$ cat src/rtl/fifo_wr_arb.sv
// Round-robin arbiter merging N_REQ valid/ready write streams into one FIFO write port,
// granting up to BURST_LEN words per owner. Define FIFO_WR_ARB_STATS_EN to add word_cnt_o.
module fifo_wr_arb #(
  parameter int DWIDTH    = 16,
  parameter int AWIDTH    = 8,
  parameter int N_REQ     = 4,
  parameter int BURST_LEN = 4
) (
  input  logic                    clk_i,
  input  logic                    arst_n_i,
  input  logic [N_REQ-1:0]        req_valid_i,
  input  logic [N_REQ*DWIDTH-1:0] req_data_i,
  output logic [N_REQ-1:0]        req_ready_o,
  input  logic [AWIDTH:0]         fifo_usedw_i,
  output logic                    fifo_wrreq_o,
  output logic [DWIDTH-1:0]       fifo_data_o,
  output logic [N_REQ-1:0]        grant_o,
  output logic                    busy_o
`ifdef FIFO_WR_ARB_STATS_EN
  , output logic [N_REQ*16-1:0]   word_cnt_o
`endif
);

  // Handshake: a word moves on a rising edge when req_valid_i[k] && req_ready_o[k];
  // valid may not depend on ready, and ready is only ever high for the current owner.

  localparam int PTR_W = (N_REQ > 1) ? $clog2(N_REQ) : 1;
  localparam int CNT_W = $clog2(BURST_LEN) + 1;
  localparam logic [AWIDTH+1:0] DEPTH_W   = {2'b01, {AWIDTH{1'b0}}};
  localparam logic [CNT_W-1:0]  LAST_BEAT = CNT_W'(BURST_LEN - 1);
  localparam logic [PTR_W-1:0]  LAST_REQ  = PTR_W'(N_REQ - 1);

  typedef enum logic {
    S_IDLE  = 1'b0,
    S_GRANT = 1'b1
  } state_t;

  state_t           state;
  logic [PTR_W-1:0] rr_ptr;
  logic [PTR_W-1:0] owner;
  logic [CNT_W-1:0] beat_cnt;

  logic [AWIDTH+1:0] fill_sum;
  logic              space;
  logic              owner_valid;
  logic [DWIDTH-1:0] owner_data;
  logic              transfer;
  logic              release_now;
  logic [PTR_W-1:0]  next_ptr;
  logic [PTR_W-1:0]  pick;
  logic              arb_found;
  int                arb_idx;

  // The word already registered for writing counts against free space.
  always_comb begin
    fill_sum    = {1'b0, fifo_usedw_i} + {{(AWIDTH+1){1'b0}}, fifo_wrreq_o};
    space       = (fill_sum < DEPTH_W);
    owner_valid = req_valid_i[owner];
    owner_data  = req_data_i[int'(owner)*DWIDTH +: DWIDTH];
    transfer    = (state == S_GRANT) && owner_valid && space;
    release_now = (state == S_GRANT) &&
                  ((transfer && (beat_cnt == LAST_BEAT)) || !owner_valid);
    next_ptr    = (owner == LAST_REQ) ? '0 : owner + 1'b1;
  end

  always_comb begin
    req_ready_o = '0;
    if (state == S_GRANT) req_ready_o[owner] = space;
  end

  // First valid requester at or above rr_ptr, wrapping modulo N_REQ.
  always_comb begin
    pick      = '0;
    arb_found = 1'b0;
    arb_idx   = 0;
    for (int i = 0; i < N_REQ; i++) begin
      arb_idx = int'(rr_ptr) + i;
      if (arb_idx >= N_REQ) arb_idx = arb_idx - N_REQ;
      if (!arb_found && req_valid_i[PTR_W'(arb_idx)]) begin
        pick      = PTR_W'(arb_idx);
        arb_found = 1'b1;
      end
    end
  end

  always_ff @(posedge clk_i or negedge arst_n_i) begin
    if (!arst_n_i) begin
      state        <= S_IDLE;
      rr_ptr       <= '0;
      owner        <= '0;
      beat_cnt     <= '0;
      fifo_wrreq_o <= 1'b0;
      fifo_data_o  <= '0;
      grant_o      <= '0;
      busy_o       <= 1'b0;
    end else begin
      fifo_wrreq_o <= transfer;
      if (transfer) fifo_data_o <= owner_data;

      case (state)
        S_IDLE: begin
          if (arb_found) begin
            state    <= S_GRANT;
            owner    <= pick;
            beat_cnt <= '0;
            grant_o  <= {{(N_REQ-1){1'b0}}, 1'b1} << pick;
            busy_o   <= 1'b1;
          end
        end
        S_GRANT: begin
          if (transfer) beat_cnt <= beat_cnt + 1'b1;
          // A stall for space keeps the grant; only a finished burst or a dropped valid releases.
          if (release_now) begin
            state   <= S_IDLE;
            rr_ptr  <= next_ptr;
            grant_o <= '0;
            busy_o  <= 1'b0;
          end
        end
        default: begin
          state   <= S_IDLE;
          grant_o <= '0;
          busy_o  <= 1'b0;
        end
      endcase
    end
  end

`ifdef FIFO_WR_ARB_STATS_EN
  logic [15:0] word_cnt [N_REQ];

  always_ff @(posedge clk_i or negedge arst_n_i) begin
    if (!arst_n_i) begin
      for (int k = 0; k < N_REQ; k++) word_cnt[k] <= '0;
    end else if (transfer) begin
      word_cnt[owner] <= word_cnt[owner] + 16'd1;
    end
  end

  for (genvar g = 0; g < N_REQ; g++) begin : g_cnt_out
    assign word_cnt_o[g*16 +: 16] = word_cnt[g];
  end
`endif

endmodule

$ cat config.mk
export PLATFORM = asap7
export DESIGN_NAME = fifo_wr_arb
export DESIGN_NICKNAME = d
export VERILOG_FILES = /design/src/rtl/fifo_wr_arb.sv
export SDC_FILE = /design/constraint.sdc
export NUM_CORES = 1
export LEC_CHECK = 0
export ABC_CLOCK_PERIOD_IN_PS = 280
export BUFFER_PORTS_ARGS = -buffer_cell BUFx4_ASAP7_75t_R
export CORE_ASPECT_RATIO = 0.9
export CORE_UTILIZATION = 51
export CORNER = BC
export CTS_BUF_LIST = BUFx8_ASAP7_75t_R
export DETAILED_ROUTE_END_ITERATION = 6
export GPL_TIMING_DRIVEN = 0
export PLACE_DENSITY = 0.84
export RECOVER_POWER = 50
export SLEW_MARGIN = 20
export SYNTH_ARGS = -nofsm -noshare
export SYNTH_HDL_FRONTEND = slang
export SYNTH_SLANG_ARGS = --single-unit
$ cat constraint.sdc
# times in ps, capacitances in fF
create_clock -name clk_i -period 280 [get_ports clk_i]
set_clock_uncertainty 20 [all_clocks]
set_input_delay 28 -clock clk_i [delete_from_list [all_inputs] [get_ports clk_i]]
set_output_delay 28 -clock clk_i [all_outputs]
set_load 1 [all_outputs]
## Yosys cells after proc, flatten, opt, wreduce, memory -nomap -nowiden

Cells that the tools add are included.

| operators by class | value |
|---|---|
| add/sub/neg operators | 10 |
| order comparisons | 11 |
| equal/unequal tests | 5 |
| shift-type cells | 2 |
| mux-type cells | 42 |
| bitwise logic cells | 2 |
| reduce and logical (&&, ||, !) cells | 17 |

Operators by type and width:

| kind | number |
|---|---|
| $shiftx A64 B7 Y16 | 1 |
| $mux W1 | 18 |
| $mux W2 | 9 |
| $lt A2 B4 Y1 const B | 4 |
| $mux W4 | 3 |
| $add A9 B1 Y10 | 1 |
| $bmux W1 S2 | 5 |
| $lt A10 B9 Y1 const B | 1 |
| $ge A3 B3 Y1 const B | 3 |
| $logic_and A1 B1 Y1 | 8 |
| $pmux W4 S2 | 1 |
| $reduce_and A2 Y1 | 4 |
| $sub A2 B1 Y2 const B | 4 |
| $add A2 B2 Y3 const B | 2 |
| $mux W3 | 2 |
| $pmux W3 S2 | 1 |
| $and A4 B4 Y4 | 1 |
| $logic_not A1 Y1 | 4 |
| $ne A2 B1 Y1 const B | 2 |
| $pmux W1 S2 | 2 |
| $shl A1 B2 Y4 const A | 1 |
| $add A2 B1 Y3 const B | 1 |
| $add A3 B1 Y3 const B | 1 |
| $eq A3 B2 Y1 const B | 1 |
| 9 further kinds | 9 |

| storage, ports and cells | value |
|---|---|
| bits in registers | 30 |
| bits of input ports | 79 |
| output and inout bits | 26 |
| logic and storage cells | 97 |

## Depth between registers and ports, before layout

| logic depth | value |
|---|---|
| depth after elaboration | 18 |
| depth in mapped cells | 6 |
| depth with buffers taken out | 5 |

## Worst setup path before layout

Ideal clock, no wire load.

| path | value |
|---|---|
| kind | reg-to-reg |
| start | register owner[1] |
| end | register fifo_data_o[10] |
| library setup time | 15.3 ps |
| data arrival time | 195.6 ps |
| data required time | 244.7 ps |
| setup slack | 49.2 ps |
| stages on the path, launching flop included | 7 |
| buffers on the path | 1 |
| period minus slack after synthesis | 230.8 ps |
| cell sequence | DFFASRHQNx1 -> INVx3 -> OA211x2 -> OR5x1 -> BUFx2 -> OR3x1 -> OAI21x1 |

| on the way | value |
|---|---|
| word-level cells in the longest chain between the ends | 4 |
| elaborated cells on any way between the ends | 5 |
| those cells by class | 1 x shift; 2 x mux; 2 x reduce/logical |

Ends and longest elaborated chain:

| what | line | RTL |
|---|---|---|
| from (decl) | 40 | `logic [PTR_W-1:0] owner;` |
| from (signal assigned) | 104 | `owner <= pick;` |
| branches (longest 4 deep; another with $shiftx A64 B7 Y16) | -- |  |
| to (signal assigned) | 98 | `if (transfer) fifo_data_o <= owner_data;` |
| to (decl) | 16 | `output logic [DWIDTH-1:0] fifo_data_o,` |

Parallel ways; which one is timed is not known. The select of a mux whose other input is x is not followed.
A chain may end at the register's enable or synchronous reset.

## Worst setup path after layout

| path | value |
|---|---|
| start | register owner[1] |
| end | register fifo_data_o[9] |

The elaborated chain is that of the path after synthesis.

==> metrics.cfg <==
[run_status]
outcome = complete, no violations

[drt]
routed_wl_um = 812
ant_nets = 0
drc = 0
post_drt_via_cell_ratio = 6.25
via_count = 2911
wl_per_cell_um = 1.74
drt_iter0_markers = 40
first_pass_iters = 4

[final_layout]
utilization_pct = 77.4
fill_cells = 323
layout.cells.non_filler = 466
drive_gt1_share_pct = 44.2
area_growth_pct = 46.3
antennaDiodeCount = 0
nets = 490
design_area_um2 = 46.6

[floorplanning]
initial_core_util_pct = 52.9
row_count = 27
io_pins = 105
die_area_um2 = 98.2
core_um2 = 60.2
dieHeight_um = 9.50
die_w_um = 10.3

[cts]
cts_tree = built
cts-buffers-inserted = 5
clock_latency_ps = 35
htree_levels = 2
root_buffer = BUFx8
clockBufferDepth = 2
clk_pin_slew_ps = 11
cts_resized = 0
cts_sinks = 30

[place]
io_buffers = 104
placed_area_um2 = 45.3
hpwl_um = 666
dp.cells = 456
place_congestion = 0.590

[synthesis]
syn_area_um2 = 31.9
yosys-top-cells-area = DFFASRHQNx1 (36%), OA211x2 (14%), NAND2x1 (10%), INVx1 (8.6%), OAI21x1 (6.6%)
synth_cell_types = 32
ys_seq_elements = 30
yosysWarnings = 1
synth_top_area_share_pct = 35.7
ys_seq_area_share_pct = 35.7
yosysTopAreaCell = DFFASRHQNx1
avgSynthCellArea_um2 = 0.119
synth_cells = 269

[timing]
worstMarginPinSlew_ps = 107
setup_viol = 0
setup_tns_ps = 0
maxSlewViolCount = 0
period_needed_ps = 249
grt_setup_unrepaired = false
fin_crit_sh_pct = 89.0
whs_ps = 11.2
hold_viol = 0
slew_headroom_pct = 66.7
fmax_mhz = 4010

[setup_path]
worstSetupPathType = reg -> reg
critPathArrivalTime_ps = 251
start_kind = register
required_ps = 282
rr_worst_depth = 6
timing.critical_path.cells = INVx3 > OA211x2 > OR5x1 > BUFx2 > OR3x1 > OAI21x1
end_kind = register
cpPeakStageDelay_ps = 57
crit_fanout = 10
critPathSlowestCell = DFFASRHQNx1

[power_and_ir_drop]
leakage_nw = 25.2
ir_worst_vdd_mv = 6.63
p_per_area_mw_per_mm2 = 26200

[global_route]
overflow = 0
globalRoute.busiestLayer = M3
use_m2_pct = 19.4
grt_max_degree = 31
grt_usage_pct = 10.5
grtUsagem3_pct = 20.8
grt_pass1_vias = 2970
m4_usage_pct = 5.26
grt_pass1_wl_um = 1310

[min_path]
min_path_type = in -> async

[run]
drv_cap = 0

[repair_timing]
| action | 4_1_cts | 5_1_grt |
|---|---|---|
| hold buffers | 2 | 0 |
| setup buffers | 0 | 0 |
| endpoints found under the hold margin | 30 | 0 |
[critical path: cells and delay by family, from the launching register on]
kind                   cells  cell delay (ps)
AO/OA/AOI/OAI              2               40
AND/OR/NAND/NOR            2               70
flip-flops                 1               57
buffers and inverters      2               45
[synthesized netlist by cell type, drive strengths merged]
cell type and count:
INV 65, OR5 2, AO32 3, OA21 3, AND4 1, OR2 3, AND5 1, AOI22 1
OAI22 1, OAI21 18, XNOR2 1, AND3 6, OR3 16, NOR3 2, AOI211 1, AOI21 4
OA211 37, AO221 2, TIEHI 1, NOR2 2, NAND2 38, AND2 7, DFFASRHQN 30, OR4 1
AO22 1, BUF 16, AO21 6
[layer usage]
layer / share of wire, % / routed length, um
M2: 30 / 245
M3: 48 / 386
M4: 14 / 111
M5: 8.5 / 69
M6: 0 / 0
M7: 0 / 0
[where the power goes]
| group | leakage [nW] | switching [W] | total (W) | internal, W |
|---|---|---|---|---|
| clock network | 0.962 | 0.0000601 | 0.000159 | 0.0000985 |
| registers | 3.39 | 0.0000575 | 0.000318 | 0.000260 |
| logic | 20.8 | 0.000351 | 0.000747 | 0.000396 |
[path summary, 6_finish.rpt]
kind	startpoint	end	slack (ps)
worst max-delay path	owner[1]	fifo_data_o[9]	31
worst min-delay path	arst_n_i	fifo_data_o[7]	11
worst max register to register	owner[1]	fifo_data_o[9]	31
worst min register to register	fifo_data_o[12]	fifo_data_o[12]	18
max in group asynchronous	arst_n_i	fifo_data_o[3]	201
min in group clk_i	req_valid_i[1]	grant_o[2]	14
[registers in the layout, summed over array words and instances (netlist names)]
name and cells:
busy_o 1, state 1, fifo_data_o 16, beat_cnt 3, grant_o 4, owner 2
fifo_wrreq_o 1, rr_ptr 2
[area by class of cell]
cell class                 count  area, um2  share of cell area [%]
multi-input combinational    157       16.3                    34.9
inverter                      65       2.89                    6.19
timing repair buffer         106       10.8                    23.1
clock buffer                   6       1.05                    2.25
tie                           30       1.31                    2.81
buffer                        16       1.30                    2.78
sequential                    30       11.4                    24.4
tap                           54       1.57                    3.38
clock inverter                 2      0.102                   0.219
[metrics by stage]
stage | setup slack [ps] | power, W
after floorplan | 49.2 | 0.000850
after global placement | 35.6 | 0.00106
after detailed placement | 34.0 | 0.00107
after CTS | 32.7 | 0.00122
after global routing | 27.5 | 0.00127
final | 30.7 | 0.00122
[cell families (layout without fill, tap and decap cells)]
logic type | count (synthesis) | in the layout | synth area share (%)
flops | 30 | 30 | 35.7
xor+xnor | 1 | 1 | 0.503
buf+inv | 81 | 195 | 13.1
other cells | 1 | 30 | 0.137
simple gates | 79 | 79 | 22.5
compound gates | 77 | 77 | 28.1
[cells in the final DEF, fill, tap and decap left out, types with 7 or more instances in the layout]
master / synthesis / routed
AND2x2: 7 / 7
BUFx2: 13 / 15
BUFx4: 0 / 104
DFFASRHQNx1: 30 / 30
INVx1: 63 / 64
NAND2x1: 38 / 38
OA211x2: 37 / 37
OAI21x1: 18 / 18
OR3x1: 16 / 16
TIEHIx1: 1 / 30
No activity file was read; power rests on OpenSTA's default activity.
